File: src/rtl/acs_surv_if.sv
// ---------------------------------------------------------------------------
// acs_surv_if
// Bundles the symbol handshake and the traceback-side bus of the
// add-compare-select / survivor store block.
//
// Signals:
//   sym_valid      upstream -> block   received symbol valid
//   sym_in[1:0]    upstream -> block   received symbol {c0,c1}
//   sym_ready      block -> upstream   block accepts a symbol this cycle
//   tb_done        traceback -> block  traceback finished with the block
//   en_tbck        block -> traceback  traceback enable
//   bck_prv_st_xx  block -> traceback  survivor predecessor of state xx
//   sel_node       block -> traceback  traceback start state
//   pm_min         block -> traceback  final metric of sel_node
//   busy           block -> anyone     block in progress
//
// Modports: master = upstream/traceback side, slave = acs_surv.
// ---------------------------------------------------------------------------
interface acs_surv_if #(
    parameter int PM_W = 8
);
    logic            sym_valid;
    logic [1:0]      sym_in;
    logic            sym_ready;
    logic            tb_done;
    logic            en_tbck;
    logic [1:0]      bck_prv_st_00;
    logic [1:0]      bck_prv_st_01;
    logic [1:0]      bck_prv_st_10;
    logic [1:0]      bck_prv_st_11;
    logic [1:0]      sel_node;
    logic [PM_W-1:0] pm_min;
    logic            busy;

    modport master (
        output sym_valid,
        output sym_in,
        output tb_done,
        input  sym_ready,
        input  en_tbck,
        input  bck_prv_st_00,
        input  bck_prv_st_01,
        input  bck_prv_st_10,
        input  bck_prv_st_11,
        input  sel_node,
        input  pm_min,
        input  busy
    );

    modport slave (
        input  sym_valid,
        input  sym_in,
        input  tb_done,
        output sym_ready,
        output en_tbck,
        output bck_prv_st_00,
        output bck_prv_st_01,
        output bck_prv_st_10,
        output bck_prv_st_11,
        output sel_node,
        output pm_min,
        output busy
    );
endinterface

File: src/rtl/acs_surv.sv
// ---------------------------------------------------------------------------
// acs_surv
// Add-compare-select and survivor store for the K=3, rate-1/2, (7,5)-octal
// 4-state Viterbi decoder. Collects TB_LEN symbols per block, keeping path
// metrics and one survivor row per symbol, then streams the rows
// newest-first to the traceback decoder together with the best end state.
//
// Ports:
//   clk   rising-edge clock
//   rst   asynchronous reset, active-high
//   bus   acs_surv_if.slave: symbol handshake in, traceback bus out
//
// State encoding: s = {s1,s0}, s1 = newest input bit; input u moves s to
// {u,s1}. Code bits from state s with input u: c0 = u^s1^s0, c1 = u^s0.
// All outputs are registered.
// ---------------------------------------------------------------------------
module acs_surv #(
    parameter int TB_LEN = 8,
    parameter int PM_W   = 8
) (
    input  logic       clk,
    input  logic       rst,
    acs_surv_if.slave  bus
);

    localparam int CNT_W = (TB_LEN > 1) ? $clog2(TB_LEN) : 1;
    localparam logic [CNT_W-1:0] LAST_IDX = CNT_W'(TB_LEN - 1);
    localparam logic [CNT_W-1:0] ZERO_IDX = {CNT_W{1'b0}};
    localparam logic [CNT_W-1:0] ONE_IDX  = CNT_W'(1);
    localparam logic [PM_W-1:0]  PM_ZERO  = {PM_W{1'b0}};
    localparam logic [PM_W-1:0]  PM_MAX   = {PM_W{1'b1}};

    typedef enum logic [1:0] {
        ST_IDLE = 2'd0,
        ST_ACS  = 2'd1,
        ST_TBCK = 2'd2
    } state_t;

    // Hamming distance between the received symbol and the code bits the
    // encoder emits when leaving state pred with input u.
    function automatic logic [1:0] branch_metric(
        input logic [1:0] sym,
        input logic [1:0] pred,
        input logic       u
    );
        logic c0;
        logic c1;
        c0 = u ^ pred[1] ^ pred[0];
        c1 = u ^ pred[0];
        return {1'b0, sym[1] ^ c0} + {1'b0, sym[0] ^ c1};
    endfunction

    // Saturating add of a branch metric onto a path metric.
    function automatic logic [PM_W-1:0] sat_add(
        input logic [PM_W-1:0] a,
        input logic [1:0]      b
    );
        logic [PM_W:0] sum;
        sum = {1'b0, a} + {{(PM_W-1){1'b0}}, b};
        if (sum[PM_W]) begin
            return PM_MAX;
        end else begin
            return sum[PM_W-1:0];
        end
    endfunction

    // Registers
    state_t                      state_q, state_d;
    logic [CNT_W-1:0]            cnt_q, cnt_d;
    logic [CNT_W-1:0]            r_q, r_d;
    logic [3:0][PM_W-1:0]        pm_q, pm_d;
    logic [7:0]                  rows_q [TB_LEN];
    logic [1:0]                  sel_q, sel_d;
    logic [PM_W-1:0]             pm_min_q, pm_min_d;
    logic                        en_q, en_d;
    logic [7:0]                  bck_q, bck_d;
    logic                        ready_q, ready_d;
    logic                        busy_q, busy_d;

    // Combinational helpers
    logic                        accept_s;
    logic                        last_s;
    logic [3:0][PM_W-1:0]        pm_src_s;
    logic [3:0][PM_W-1:0]        pm_new_s;
    logic [7:0]                  row_new_s;
    logic [CNT_W-1:0]            wr_idx_s;
    logic [1:0]                  best_idx_s;
    logic [PM_W-1:0]             best_pm_s;

    // ready_q always mirrors "state is not TBCK", so it doubles as the accept gate.
    assign accept_s = bus.sym_valid & ready_q;
    assign last_s   = (state_q == ST_ACS) && (cnt_q == LAST_IDX);
    assign wr_idx_s = (state_q == ST_IDLE) ? ZERO_IDX : cnt_q;

    // Add-compare-select: new metrics and survivor row for the current symbol.
    always_comb begin
        pm_src_s  = pm_q;
        pm_new_s  = pm_q;
        row_new_s = 8'h00;
        // A block always starts from the known encoder state 00.
        if (state_q == ST_IDLE) begin
            pm_src_s[0] = PM_ZERO;
            pm_src_s[1] = PM_MAX;
            pm_src_s[2] = PM_MAX;
            pm_src_s[3] = PM_MAX;
        end else begin
            pm_src_s = pm_q;
        end
        for (int ns = 0; ns < 4; ns++) begin
            logic [1:0]      ns_v;
            logic [1:0]      p0;
            logic [1:0]      p1;
            logic [PM_W-1:0] cand0;
            logic [PM_W-1:0] cand1;
            ns_v  = 2'(ns);
            p0    = {ns_v[0], 1'b0};
            p1    = {ns_v[0], 1'b1};
            cand0 = sat_add(pm_src_s[p0], branch_metric(bus.sym_in, p0, ns_v[1]));
            cand1 = sat_add(pm_src_s[p1], branch_metric(bus.sym_in, p1, ns_v[1]));
            // Strict compare: a tie keeps the predecessor with s0=0.
            if (cand1 < cand0) begin
                pm_new_s[ns]        = cand1;
                row_new_s[2*ns +: 2] = p1;
            end else begin
                pm_new_s[ns]        = cand0;
                row_new_s[2*ns +: 2] = p0;
            end
        end
    end

    // Best end state among the freshly computed metrics, lowest index on tie.
    always_comb begin
        best_idx_s = 2'd0;
        best_pm_s  = pm_new_s[0];
        for (int i = 1; i < 4; i++) begin
            if (pm_new_s[i] < best_pm_s) begin
                best_idx_s = 2'(i);
                best_pm_s  = pm_new_s[i];
            end else begin
                best_idx_s = best_idx_s;
                best_pm_s  = best_pm_s;
            end
        end
    end

    // Next-state logic of the block FSM.
    always_comb begin
        state_d = state_q;
        case (state_q)
            ST_IDLE: begin
                if (accept_s) begin
                    state_d = ST_ACS;
                end else begin
                    state_d = ST_IDLE;
                end
            end
            ST_ACS: begin
                if (accept_s && last_s) begin
                    state_d = ST_TBCK;
                end else begin
                    state_d = ST_ACS;
                end
            end
            ST_TBCK: begin
                if (bus.tb_done) begin
                    state_d = ST_IDLE;
                end else begin
                    state_d = ST_TBCK;
                end
            end
            default: begin
                state_d = ST_IDLE;
            end
        endcase
    end

    // Next values of counters, metrics, results and registered outputs.
    always_comb begin
        cnt_d    = cnt_q;
        r_d      = r_q;
        pm_d     = pm_q;
        sel_d    = sel_q;
        pm_min_d = pm_min_q;

        if (accept_s) begin
            pm_d = pm_new_s;
            if (state_q == ST_IDLE) begin
                cnt_d = ONE_IDX;
            end else if (last_s) begin
                cnt_d    = ZERO_IDX;
                r_d      = LAST_IDX;
                sel_d    = best_idx_s;
                pm_min_d = best_pm_s;
            end else begin
                cnt_d = cnt_q + ONE_IDX;
            end
        end else if (state_q == ST_TBCK) begin
            // Walk rows newest-first, then park on row 0 until tb_done.
            if (r_q != ZERO_IDX) begin
                r_d = r_q - ONE_IDX;
            end else begin
                r_d = ZERO_IDX;
            end
        end else begin
            r_d = r_q;
        end

        en_d = (state_q == ST_TBCK) && !bus.tb_done;
        if (en_d) begin
            bck_d = rows_q[r_q];
        end else begin
            bck_d = 8'h00;
        end

        ready_d = (state_d != ST_TBCK);
        busy_d  = (state_d != ST_IDLE);
    end

    // State, control and output registers.
    always_ff @(posedge clk or posedge rst) begin
        if (rst) begin
            state_q  <= ST_IDLE;
            cnt_q    <= ZERO_IDX;
            r_q      <= ZERO_IDX;
            pm_q[0]  <= PM_ZERO;
            pm_q[1]  <= PM_MAX;
            pm_q[2]  <= PM_MAX;
            pm_q[3]  <= PM_MAX;
            sel_q    <= 2'd0;
            pm_min_q <= PM_ZERO;
            en_q     <= 1'b0;
            bck_q    <= 8'h00;
            ready_q  <= 1'b1;
            busy_q   <= 1'b0;
        end else begin
            state_q  <= state_d;
            cnt_q    <= cnt_d;
            r_q      <= r_d;
            pm_q     <= pm_d;
            sel_q    <= sel_d;
            pm_min_q <= pm_min_d;
            en_q     <= en_d;
            bck_q    <= bck_d;
            ready_q  <= ready_d;
            busy_q   <= busy_d;
        end
    end

    // Survivor row store, one row written per accepted symbol.
    always_ff @(posedge clk or posedge rst) begin
        if (rst) begin
            for (int k = 0; k < TB_LEN; k++) begin
                rows_q[k] <= 8'h00;
            end
        end else if (accept_s) begin
            rows_q[wr_idx_s] <= row_new_s;
        end else begin
            rows_q[wr_idx_s] <= rows_q[wr_idx_s];
        end
    end

    assign bus.sym_ready     = ready_q;
    assign bus.en_tbck       = en_q;
    assign bus.bck_prv_st_00 = bck_q[1:0];
    assign bus.bck_prv_st_01 = bck_q[3:2];
    assign bus.bck_prv_st_10 = bck_q[5:4];
    assign bus.bck_prv_st_11 = bck_q[7:6];
    assign bus.sel_node      = sel_q;
    assign bus.pm_min        = pm_min_q;
    assign bus.busy          = busy_q;

endmodule
File: src/flat_wrapper.sv
// flat-port wrapper written by rule: the top's interface ports become plain ports
module acs_surv_flat 
#(
    parameter int TB_LEN = 8,
    parameter int PM_W   = 8
)
  (clk, rst, bus_sym_valid, bus_sym_in, bus_tb_done, bus_sym_ready, bus_en_tbck, bus_bck_prv_st_00, bus_bck_prv_st_01, bus_bck_prv_st_10, bus_bck_prv_st_11, bus_sel_node, bus_pm_min, bus_busy);
  acs_surv_if #(.PM_W(PM_W)) bus_i ();
  input  logic clk;
  input  logic rst;
  input wire logic [$bits(bus_i.sym_valid)-1:0] bus_sym_valid;
  input wire logic [$bits(bus_i.sym_in)-1:0] bus_sym_in;
  input wire logic [$bits(bus_i.tb_done)-1:0] bus_tb_done;
  output wire logic [$bits(bus_i.sym_ready)-1:0] bus_sym_ready;
  output wire logic [$bits(bus_i.en_tbck)-1:0] bus_en_tbck;
  output wire logic [$bits(bus_i.bck_prv_st_00)-1:0] bus_bck_prv_st_00;
  output wire logic [$bits(bus_i.bck_prv_st_01)-1:0] bus_bck_prv_st_01;
  output wire logic [$bits(bus_i.bck_prv_st_10)-1:0] bus_bck_prv_st_10;
  output wire logic [$bits(bus_i.bck_prv_st_11)-1:0] bus_bck_prv_st_11;
  output wire logic [$bits(bus_i.sel_node)-1:0] bus_sel_node;
  output wire logic [$bits(bus_i.pm_min)-1:0] bus_pm_min;
  output wire logic [$bits(bus_i.busy)-1:0] bus_busy;
  assign bus_i.sym_valid = bus_sym_valid;
  assign bus_i.sym_in = bus_sym_in;
  assign bus_i.tb_done = bus_tb_done;
  assign bus_sym_ready = bus_i.sym_ready;
  assign bus_en_tbck = bus_i.en_tbck;
  assign bus_bck_prv_st_00 = bus_i.bck_prv_st_00;
  assign bus_bck_prv_st_01 = bus_i.bck_prv_st_01;
  assign bus_bck_prv_st_10 = bus_i.bck_prv_st_10;
  assign bus_bck_prv_st_11 = bus_i.bck_prv_st_11;
  assign bus_sel_node = bus_i.sel_node;
  assign bus_pm_min = bus_i.pm_min;
  assign bus_busy = bus_i.busy;
  acs_surv #(.TB_LEN(TB_LEN), .PM_W(PM_W)) u_core (.clk(clk), .rst(rst), .bus(bus_i));
endmodule
File: config.mk
export PLATFORM = ihp-sg13g2
export DESIGN_NAME = acs_surv_flat
export DESIGN_NICKNAME = d
export VERILOG_FILES = /design/src/rtl/acs_surv_if.sv /design/src/rtl/acs_surv.sv /design/src/flat_wrapper.sv
export SDC_FILE = /design/constraint.sdc
export NUM_CORES = 1
export LEC_CHECK = 0
export BUFFER_PORTS_ARGS = -buffer_cell sg13g2_buf_4
export CAP_MARGIN = 5
export CORE_AREA = 35 35 292 219
export DETAILED_ROUTE_END_ITERATION = 10
export DIE_AREA = 0 0 327 254
export PLACE_DENSITY = 0.57
export SYNTH_ARGS = -nofsm -noshare
export SYNTH_HDL_FRONTEND = slang
export SYNTH_SLANG_ARGS = --single-unit
export TNS_END_PERCENT = 20
File: constraint.sdc
create_clock -name clk -period 4.4 [get_ports clk]
set_input_delay 0 -clock clk [delete_from_list [all_inputs] [get_ports clk]]
set_output_delay 0 -clock clk [all_outputs]
set_load 0.02 [all_outputs]
# Word level (Yosys, flattened, before mapping)
# Index checks and enable logic that the tools add are counted.
# op_classes
addsub	14
multipliers	0
div_mod_pow	0
order_cmp	10
n_eq_ne	6
n_shift	0
muxes	47
n_bitwise	6
n_reduce_logical	11
# ops
op	n
$mux 8	21
$bwmux 64	2
$add 8x2->9	8
$mux 64	1
$lt 8x8->1	7
$bmux 8 s3	2
$mux 32	1
$demux 8 s3	1
$mux 3	8
$add 1x1->2	4
$ge 4x4->1 const B	2
$mux 2	4
$not 3->4	2
$mux 1	6
$ne 2x2->1 const B	3
$pmux 2 s3	1
$reduce_and 3->1	2
$logic_and 1x1->1	4
$lt 4x1->1 const B	1
$reduce_bool 2->1	2
$add 3x1->3 const B	1
$eq 3x3->1 const B	1
$not 1->1	3
$reduce_bool 3->1	1
6 further kinds	6
# totals
reg_bits	125
latch_bits	0
ramBits	0
rom_bits	0
out_inout_bits	21
wordCells	115
mem_count	0

# Logic depth before layout (Yosys ltp)
# Gate-level depths: netlist of the first run.
# depth
ltp_word	12
ltp_mapped	30

# Worst setup path before layout of the first run
# No wires, ideal clock.
# synth_timing
path_kind	register to register
start	register u_core.state_q[0]
end	register u_core.pm_min_q[6], in the netlist u_core.bus.pm_min[6]
setup_ps	138
arrival_ps	3407
path_slack_ps	854
stages_incl_launch_ff	29
synth_period_minus_slack_ps	3546
cell_sequence	dfrbpq_1 -> buf_8 -> o21ai_1 -> buf_2 -> a21o_1 -> buf_8 -> a21o_1 -> a21o_1 -> a221oi_1 -> a221oi_1 -> o21ai_1 -> buf_8 -> mux2_1 -> buf_2 -> o21ai_1 -> a21oi_1 -> a221oi_1 -> nand2_2 -> buf_8 -> mux2_2 -> nand3_1 -> buf_4 -> a221oi_1 -> nor4_2 -> or4_1 -> a21o_2 -> nand3_1 -> a21oi_2 -> a221oi_1
# synth_between
elab_chain_len	12
elab_cells_between_ends	36
# synth_lines
element	line_no	text
from (decl)	acs_surv.sv:68	state_t state_q, state_d;
from (signal assigned)	acs_surv.sv:236	state_q <= state_d;
$logic_not 2->1	acs_surv.sv:101, acs_surv.sv:187	
$mux 32	acs_surv.sv:101	if (state_q == ST_IDLE) begin
$add 8x2->9	acs_surv.sv:59	sum = {1'b0, a} + {{(PM_W-1){1'b0}}, b};
$mux 8	acs_surv.sv:60	if (sum[PM_W]) begin
$lt 8x8->1	acs_surv.sv:121	if (cand1 < cand0) begin
$mux 8	acs_surv.sv:121	
$lt 8x8->1	acs_surv.sv:136	if (pm_new_s[i] < best_pm_s) begin
$mux 8	acs_surv.sv:136	
$lt 8x8->1	acs_surv.sv:136	
$mux 8	acs_surv.sv:136	
$lt 8x8->1	acs_surv.sv:136	
$mux 8	acs_surv.sv:136	
to (signal assigned)	acs_surv.sv:241	pm_min_q <= pm_min_d;
to (decl)	acs_surv.sv:74	logic [PM_W-1:0] pm_min_q, pm_min_d;
# Parallel ways exist; a longest one is shown, timed or not.
# A chain may end at the register's enable or synchronous reset.

# Final worst setup path of the first run
# Ends and elaborated chain as after synthesis.

==> results.json, run 1 <==
{
  "status": "complete, but fails checks",
  "violations": "max-fanout violations",
  "final_common_cell": "buf_1",
  "maxSlewViolCount": 0,
  "grt_max_degree": 17,
  "finalCritPeriodShare": 0.947,
  "io_pins": 27,
  "drv_fanout": 1,
  "synth_comb_area_leader": "simple AND/OR/NAND/NOR gates",
  "port-buffer-count": 26,
  "synth_seq_area_share": 0.326,
  "die-area_um2": 83100,
  "rr_worst_depth": 25,
  "final_util": 0.452,
  "gp_congestion": 0.501,
  "r2r_end": "u_core.bus.pm_min[6]",
  "drt_iter0_drc": 658,
  "synth_ff_type": "dfrbpq_1",
  "synth_xor_area_frac": 0.00155,
  "crit_type": "reg -> reg",
  "tap_cells": 0,
  "tightestPinTransition_ps": 981,
  "hp-start": "bus_sym_valid",
  "ys_types": 37,
  "overflow": 0,
  "initial_utilization": 0.412,
  "relSlewSlack": 0.609,
  "vias_per_cell": 7.12,
  "crit_arrival_ps": 4400,
  "clk_pin_slew_ps": 30,
  "required_ps": 4630,
  "drive_gt1_frac": 0.0835,
  "cts.path.max_buffers": 3,
  "setup_viol": 0,
  "place_ws_ps": -82.3,
  "synth_mux_area_frac": 0.140,
  "netlist_area_um2": 18800,
  "hold_path.class": "in -> reg",
  "min_path_cells": 3,
  "die_w_um": 327,
  "synth-seq-cells": 125,
  "ant_nets": 0,
  "diodes": 0,
  "numCtsBuffers": 49,
  "syn_to_final_growth_pct": 9.72,
  "tns_ps": 0,
  "finalHoldViolCount": 0,
  "most-common-layout-cells": "buf_1 (153), dfrbpq_1 (124), nand2_1 (113), o21ai_1 (110), mux2_1 (108)",
  "final_nets": 1419,
  "worst_setup_path_end_kind": "flip-flop",
  "grt_pass1_wl_um": 69800,
  "synthCells": 1299,
  "whs_endpoint": "u_core.rows_q[51]",
  "rsz0062_at_grt": "false",
  "dpl_cell_area_um2": 18900,
  "final_area_um2": 20600,
  "root_buffer": "buf_8",
  "cts_sinks": 125,
  "synth_compound_area_frac": 0.188,
  "final.setup_skew_ps": 20.7,
  "antenna_found_initial": 0,
  "start_kind": "flip-flop",
  "crit_fanout": 8,
  "h-tree-depth": 5,
  "dr.pass1.iters": 4,
  "grt_pass1_vias": 10200,
  "synth_simple_gate_area_share": 0.259,
  "maxCapViolations": 0,
  "clock_latency_ps": 380,
  "reg2reg_slack_ps": 230,
  "grt_use_total": 0.0705,
  "die_h_um": 254,
  "core_um2": 45600,
  "rows": 47,
  "timing.rr.start": "u_core.state_q[0]",
  "fmax_ghz": 0.240,
  "cts_tree": "done",
  "num_vias": 10100,
  "syn_avg_cell_area_um2": 14.5,
  "post_drt_wl_per_cell_um": 32.3,
  "post-route-drc-count": 0,
  "wl_um": 45700,
  "period_needed_ps": 4170,
  "hpwl_um": 36100,
  "yosysWarnings": 1,
  "worst_slack_ps": 231,
  "syn-num-nets": 1305
}
per-layer routing:
layer   global-route usage  vias to the layer above  wire [um]
Metal1                   -                     4990          -
Metal2               0.146                     4785      20400
Metal3               0.135                      284      23600
Metal4            0.000352                        8       1480
Metal5            0.000818                        -        173
stage by stage:
stage / hold WS [ps] / cells
after global routing: 12.7 / 1414
after CTS: 0.116 / 1395
after global placement: 237 / 1337
after floorplan: 192 / 1299
final: 59.8 / 1414
after detailed placement: 235 / 1337
cell usage after synthesis, types with 5 or more instances:
library cell | instances | share of area
mux4_1 | 16 | 0.032
nand2_1 | 113 | 0.044
and2_1 | 39 | 0.019
nand4_1 | 15 | 0.0087
a21oi_1 | 77 | 0.037
a21o_1 | 41 | 0.028
buf_1 | 63 | 0.024
nand3b_1 | 15 | 0.010
buf_2 | 39 | 0.019
or2_1 | 28 | 0.014
nor2b_1 | 30 | 0.014
nor4_1 | 18 | 0.010
nor3_1 | 29 | 0.014
dfrbpq_1 | 125 | 0.33
nand2b_1 | 43 | 0.021
nor2_1 | 107 | 0.041
mux2_1 | 109 | 0.11
buf_8 | 12 | 0.015
nor4_2 | 5 | 0.0058
buf_4 | 17 | 0.013
and4_1 | 7 | 0.0054
nand3_1 | 39 | 0.019
a21oi_2 | 7 | 0.0054
nor3_2 | 6 | 0.0052
and3_1 | 8 | 0.0054
a221oi_1 | 48 | 0.037
or4_1 | 11 | 0.0085
a22oi_1 | 45 | 0.026
inv_1 | 50 | 0.014
or3_1 | 15 | 0.010
o21ai_1 | 110 | 0.053
cells by family after synthesis:
logic type | count (synthesis)
multiplexers | 127
AND/OR/NAND/NOR | 534
XOR/XNOR | 2
AO/OA/AOI/OAI | 330
buffers and inverters | 181
flip-flops | 125
sequential cells by signal, indices dropped and copies added, names as in the netlist:
register and cells:
u_core.bck_q 8, u_core.bus.busy 1, u_core.bus.en_tbck 1, u_core.bus.pm_min 8
u_core.bus.sel_node 2, u_core.bus.sym_ready 1, u_core.cnt_q 3, u_core.pm_q 32
u_core.r_q 3, u_core.rows_q 64, u_core.state_q 2
area by class of cell:
| type | count | area (um2) |
|---|---|---|
| flip-flops and latches | 125 | 6130 |
| fillers | 2769 | 25000 |
| multi-input cells | 993 | 11100 |
| clock inverters | 3 | 16.3 |
| inverters | 50 | 272 |
| repair buffers | 194 | 1640 |
| clock buffers | 49 | 1500 |
critical path, stage by stage (launching register included):
cell	delay, ps
dfrbpq_2	220
nor2_2	140
buf_2	150
buf_1	150
buf_1	210
nor2_1	80
mux2_1	170
a22oi_1	160
and2_1	160
nand3_1	270
buf_1	160
a21o_1	130
and2_1	140
a221oi_1	200
or4_1	160
nand2_2	140
buf_2	160
mux2_1	170
nand3_1	90
a221oi_1	170
nor4_2	90
or4_1	240
a21o_2	160
nand3_1	80
a21oi_2	120
a221oi_1	140
worst max path at each step:
stage                           start                    to
finish              u_core.state_q[0]  u_core.bus.pm_min[6]
global route        u_core.state_q[1]  u_core.bus.pm_min[1]
CTS                 u_core.state_q[1]  u_core.bus.pm_min[4]
detailed placement  u_core.state_q[1]  u_core.bus.pm_min[5]
global placement    u_core.state_q[1]  u_core.bus.pm_min[5]
floorplan           u_core.state_q[0]  u_core.bus.pm_min[6]
repair_timing:
item / in CTS / in global routing
resized for setup: 0 / 6
setup endpoints to repair: 8 / 9
hold buffers: 2 / 0
setup buffers: 4 / 19
pin swaps: 1 / 10
hold endpoints to repair: 7 / 0
Power of run 1 is left out: the tool's default activity adds up to more than one toggle a clock period on the data nets, which glitch-free logic cannot reach.
==> run 2, diff against run 1 <==
BUFFER_PORTS_ARGS = -buffer_cell sg13g2_buf_1   (was -buffer_cell sg13g2_buf_4)
==> results.json, run 2 (synthesis gave the netlist of run 1 again) <==
{
  "final_util": 0.446,
  "seq_area_um2": 6120,
  "gp_congestion": 0.508,
  "fmax_ghz": 0.238,
  "status": "complete, but fails checks",
  "wl_um": 46200,
  "crit_type": "reg -> reg",
  "drive_gt1_frac": 0.0707,
  "max_flop_register": "u_core.rows_q",
  "period_needed_ps": 4200,
  "maxSlewViolCount": 0,
  "clk_pin_slew_ps": 30,
  "die-area_um2": 83100,
  "finalCritPeriodShare": 0.955,
  "final_area_um2": 20400,
  "required_ps": 4630,
  "multi_input_area_um2": 11100,
  "crit_arrival_ps": 4430,
  "hpwl_um": 36300,
  "numCtsBuffers": 49,
  "post_drt_wl_per_cell_um": 33.0,
  "cts_tree": "done",
  "maxCapViolations": 0,
  "grt_pass1_vias": 10200,
  "root_buffer": "buf_8",
  "cts.path.max_buffers": 3,
  "port-buffer-count": 26,
  "die_h_um": 254,
  "drt_iter0_drc": 662,
  "io_pins": 27,
  "relSlewSlack": 0.726,
  "grt_max_degree": 17,
  "diodes": 0,
  "finalHoldViolCount": 0,
  "vias_per_cell": 7.15,
  "tightestPinTransition_ps": 688,
  "hold_path.class": "in -> reg",
  "post-route-drc-count": 0,
  "final.setup_skew_ps": 11.2,
  "final_common_cell": "buf_1",
  "clock_latency_ps": 370,
  "fill_cells": 2821,
  "dpl_cell_area_um2": 18600,
  "initial_utilization": 0.412,
  "overflow": 0,
  "start_kind": "flip-flop",
  "rows": 47,
  "num_vias": 10000,
  "h-tree-depth": 5,
  "largest_reg_flops": 64,
  "syn_to_final_growth_pct": 8.38,
  "reg_top3": "u_core.rows_q x64, u_core.pm_q x32",
  "final_nets": 1405,
  "violations": "max-fanout violations",
  "core_um2": 45600,
  "crit_fanout": 8,
  "die_w_um": 327,
  "dr.pass1.iters": 7,
  "worst_setup_path_end_kind": "flip-flop",
  "setup_viol": 0,
  "drv_fanout": 1,
  "most-common-layout-cells": "buf_1 (163), dfrbpq_1 (125), nand2_1 (113), o21ai_1 (110), nor2_1 (107)",
  "tap_cells": 0,
  "antenna_found_initial": 0,
  "cts_sinks": 125,
  "ant_nets": 0,
  "grt_pass1_wl_um": 70000,
  "grt_use_total": 0.0710
}
==> run 2: changes by cell type in the layout (fill, tap and decap cells not counted), moves of 2 or more <==
cell / previous run / this run
buf_1: 153 / 163
buf_4: 27 / 3
mux2_2: 3 / 5
mux2_1: 108 / 106
==> run 2: what timing repair did <==
item,in CTS,in global routing
hold buffers,2,0
resized for setup,0,14
endpoints found under the hold margin,4,0
setup buffers,0,15
setup endpoints to repair,0,9
==> run 2: path summary, 6_finish.rpt <==
| path | depth (start not counted) | endpoint | from | slack (ps) |
|---|---|---|---|---|
| worst min register to register | 2 | u_core.rows_q[39] | u_core.rows_q[39] | 300 |
| max in group asynchronous | 8 | u_core.rows_q[48] | rst | 2880 |
| worst min-delay path | 5 | u_core.r_q[0] | bus_sym_valid | 50 |
| min in group asynchronous | 3 | u_core.bus.pm_min[7] | rst | 210 |
| worst max-delay path | 24 | u_core.bus.pm_min[6] | u_core.pm_q[1] | 200 |
| worst max register to register | 24 | u_core.bus.pm_min[6] | u_core.pm_q[1] | 200 |
==> run 2: per-layer routing <==
layer / track usage / wire [um] / part of all wire / vias to the layer above
Metal4: 0.000703 / 1480 / 0.032 / 12
Metal1: - / - / - / 4952
Metal2: 0.152 / 21200 / 0.46 / 4772
Metal3: 0.133 / 23400 / 0.51 / 269
Metal5: 0 / 130 / 0.0028 / -
==> run 2: final cells by class <==
cell class | instances | area share
clock buffer | 49 | 0.0739
clock inverter | 3 | 0.000802
inverter | 50 | 0.0134
multi-input combinational | 993 | 0.544
sequential | 125 | 0.301
timing repair buffer | 180 | 0.0672
==> run 2: worst max-delay path, stage by stage, from the launching register on <==
cell	delay (ps)
dfrbpq_1	300
nand3_1	200
nor4_2	250
a22oi_1	210
or3_1	170
a221oi_1	180
a221oi_1	140
o21ai_1	190
buf_2	150
buf_2	140
mux2_1	200
o21ai_1	70
a221oi_1	110
or4_1	270
nand2_2	80
buf_2	130
mux2_1	200
and2_1	120
o21ai_1	100
a21oi_1	90
or4_1	240
a21o_2	160
nand3_1	80
a21oi_2	120
a221oi_1	140
==> run 2: metrics by stage <==
stage	instances	hold WS [ps]	setup TNS [ps]	setup WS (ps)
floorplan	1299	192	0	854
global placement	1331	200	0	181
detailed placement	1331	204	-20.7	-9.03
CTS	1385	19.6	0	7.54
global route	1400	77.6	-43.4	-17.3
finish	1400	48.2	0	199
Power of run 2 is left out for the same reason.
==> run 3, diff against run 2 <==
CORE_AREA = 18 18 275 202   (was 35 35 292 219)
DIE_AREA = 0 0 293 220   (was 0 0 327 254)
==> results.json, run 3 (synthesis gave the netlist of run 1 again) <==
{
  "post-route-drc-count": 0,
  "cts_tree": "done",
  "worst_slack_ps": 226,
  "hold_path.class": "in -> reg",
  "metal4_length_um": 1560,
  "vias_per_cell": 7.14,
  "drt_iter0_drc": 637,
  "syn_to_final_growth_pct": 9.30,
  "dpl_cell_area_um2": 18600,
  "relSlewSlack": 0.703,
  "post_drt_wl_per_cell_um": 32.4,
  "numCtsBuffers": 49,
  "num_vias": 10100,
  "wl_metal3_um": 24300,
  "clk_pin_slew_ps": 30,
  "required_ps": 4620,
  "grt_pass1_vias": 10200,
  "crit_fanout": 8,
  "core_um2": 46500,
  "dp.cells": 1328,
  "cts.path.max_buffers": 3,
  "final.setup_skew_ps": 29.3,
  "grt_pass1_wl_um": 69700,
  "status": "complete, but fails checks",
  "final_area_um2": 20500,
  "largest_reg_flops": 64,
  "grt.busiest_layer": "Metal2",
  "setup_viol": 0,
  "clock_latency_ps": 390,
  "maxCapViolations": 0,
  "reg_top3": "u_core.rows_q x64, u_core.pm_q x32",
  "period_needed_ps": 4170,
  "tightestPinTransition_ps": 744,
  "finalCritPeriodShare": 0.949,
  "die_h_um": 220,
  "rows": 48,
  "tns_ps": 0,
  "grtUsagemetal3": 0.181,
  "metal4_usage": 0.00121,
  "finalHoldViolCount": 0,
  "final_cells": 1415,
  "final_common_cell": "buf_1",
  "grt_max_degree": 17,
  "max_flop_register": "u_core.rows_q",
  "drv_fanout": 1,
  "dr.pass1.iters": 5,
  "port-buffer-count": 26,
  "globalRoutemetal2Util": 0.189,
  "initial_utilization": 0.404,
  "grt_use_total": 0.0929,
  "die-area_um2": 64500,
  "violations": "max-fanout violations",
  "wl_metal2_um": 20000,
  "ant_nets": 0,
  "tap_cells": 0,
  "crit_type": "reg -> reg",
  "fill_cells": 2857,
  "start_kind": "flip-flop",
  "io_pins": 27,
  "die_w_um": 293,
  "wl_um": 45800,
  "h-tree-depth": 5,
  "drive_gt1_frac": 0.0784,
  "fmax_ghz": 0.240,
  "diodes": 0,
  "hpwl_um": 35800,
  "antenna_found_initial": 0,
  "crit_arrival_ps": 4400,
  "most-common-layout-cells": "buf_1 (171), dfrbpq_1 (124), nand2_1 (113), o21ai_1 (110), nor2_1 (107)",
  "root_buffer": "buf_8",
  "gp_congestion": 0.498,
  "maxSlewViolCount": 0,
  "overflow": 0,
  "cts_sinks": 125,
  "place_ws_ps": -26.4,
  "worst_setup_path_end_kind": "flip-flop",
  "final_nets": 1420
}
[run 3: changes by cell type in the layout (fill, tap and decap cells not counted), moves of 2 or more]
| cell | previous run | this run |
|---|---|---|
| buf_4 | 3 | 5 |
| nor4_1 | 17 | 14 |
| nor4_2 | 6 | 9 |
| buf_1 | 163 | 171 |
| buf_2 | 12 | 17 |
[run 3: critical path: stages, from the launching register on]
cell,delay (ps)
dfrbpq_1,230
o21ai_1,270
a21o_1,260
nand4_1,260
a221oi_1,280
nand3b_1,130
a21o_1,110
o21ai_1,70
buf_2,130
buf_1,80
mux2_1,140
buf_1,140
nor3_1,70
or3_1,150
or4_1,190
nand2_2,90
mux2_2,210
nand3_1,80
buf_4,120
nand2_2,120
a221oi_1,200
or4_1,150
a21o_2,130
a21o_1,150
nand2_2,110
a221oi_1,160
[run 3: metrics by stage]
step,util,hold slack [ps]
3_3_place_gp,0.400,259
4_1_cts,0.434,39.7
2_1_floorplan,-,192
3_5_place_dp,0.400,257
6_report,0.442,49.2
5_1_grt,0.442,7.99
[run 3: area by class of cell]
class / count / area (um2) / area share
multi-input cells: 993 / 11100 / 0.541
repair buffers: 195 / 1500 / 0.0731
inverters: 50 / 272 / 0.0133
clock inverters: 3 / 16.3 / 0.000795
clock buffers: 49 / 1500 / 0.0732
flip-flops and latches: 125 / 6130 / 0.298
[run 3: worst paths after layout]
kind / from / endpoint / slack, ps / depth (start not counted)
setup / recovery: u_core.state_q[0] / u_core.bus.pm_min[6] / 230 / 25
hold reg to reg: u_core.pm_q[29] / u_core.pm_q[29] / 300 / 2
max in group asynchronous: rst / u_core.rows_q[25] / 3010 / 7
min in group asynchronous: rst / u_core.pm_q[27] / 360 / 3
setup reg to reg: u_core.state_q[0] / u_core.bus.pm_min[6] / 230 / 25
hold / removal: bus_sym_valid / u_core.rows_q[51] / 50 / 3
[run 3: routing by layer]
metal,vias up,part of all wire
Metal5,-,0.00079
Metal4,10,0.034
Metal3,301,0.53
Metal2,4817,0.44
Metal1,4982,-
[run 3: what timing repair did]
action	in CTS	in global routing
hold buffers	2	0
endpoints found under the hold margin	4	0
gates resized for setup	1	21
setup buffers	1	32
pin swaps	1	25
setup endpoints to repair	5	9
Power of run 3 is left out for the same reason.
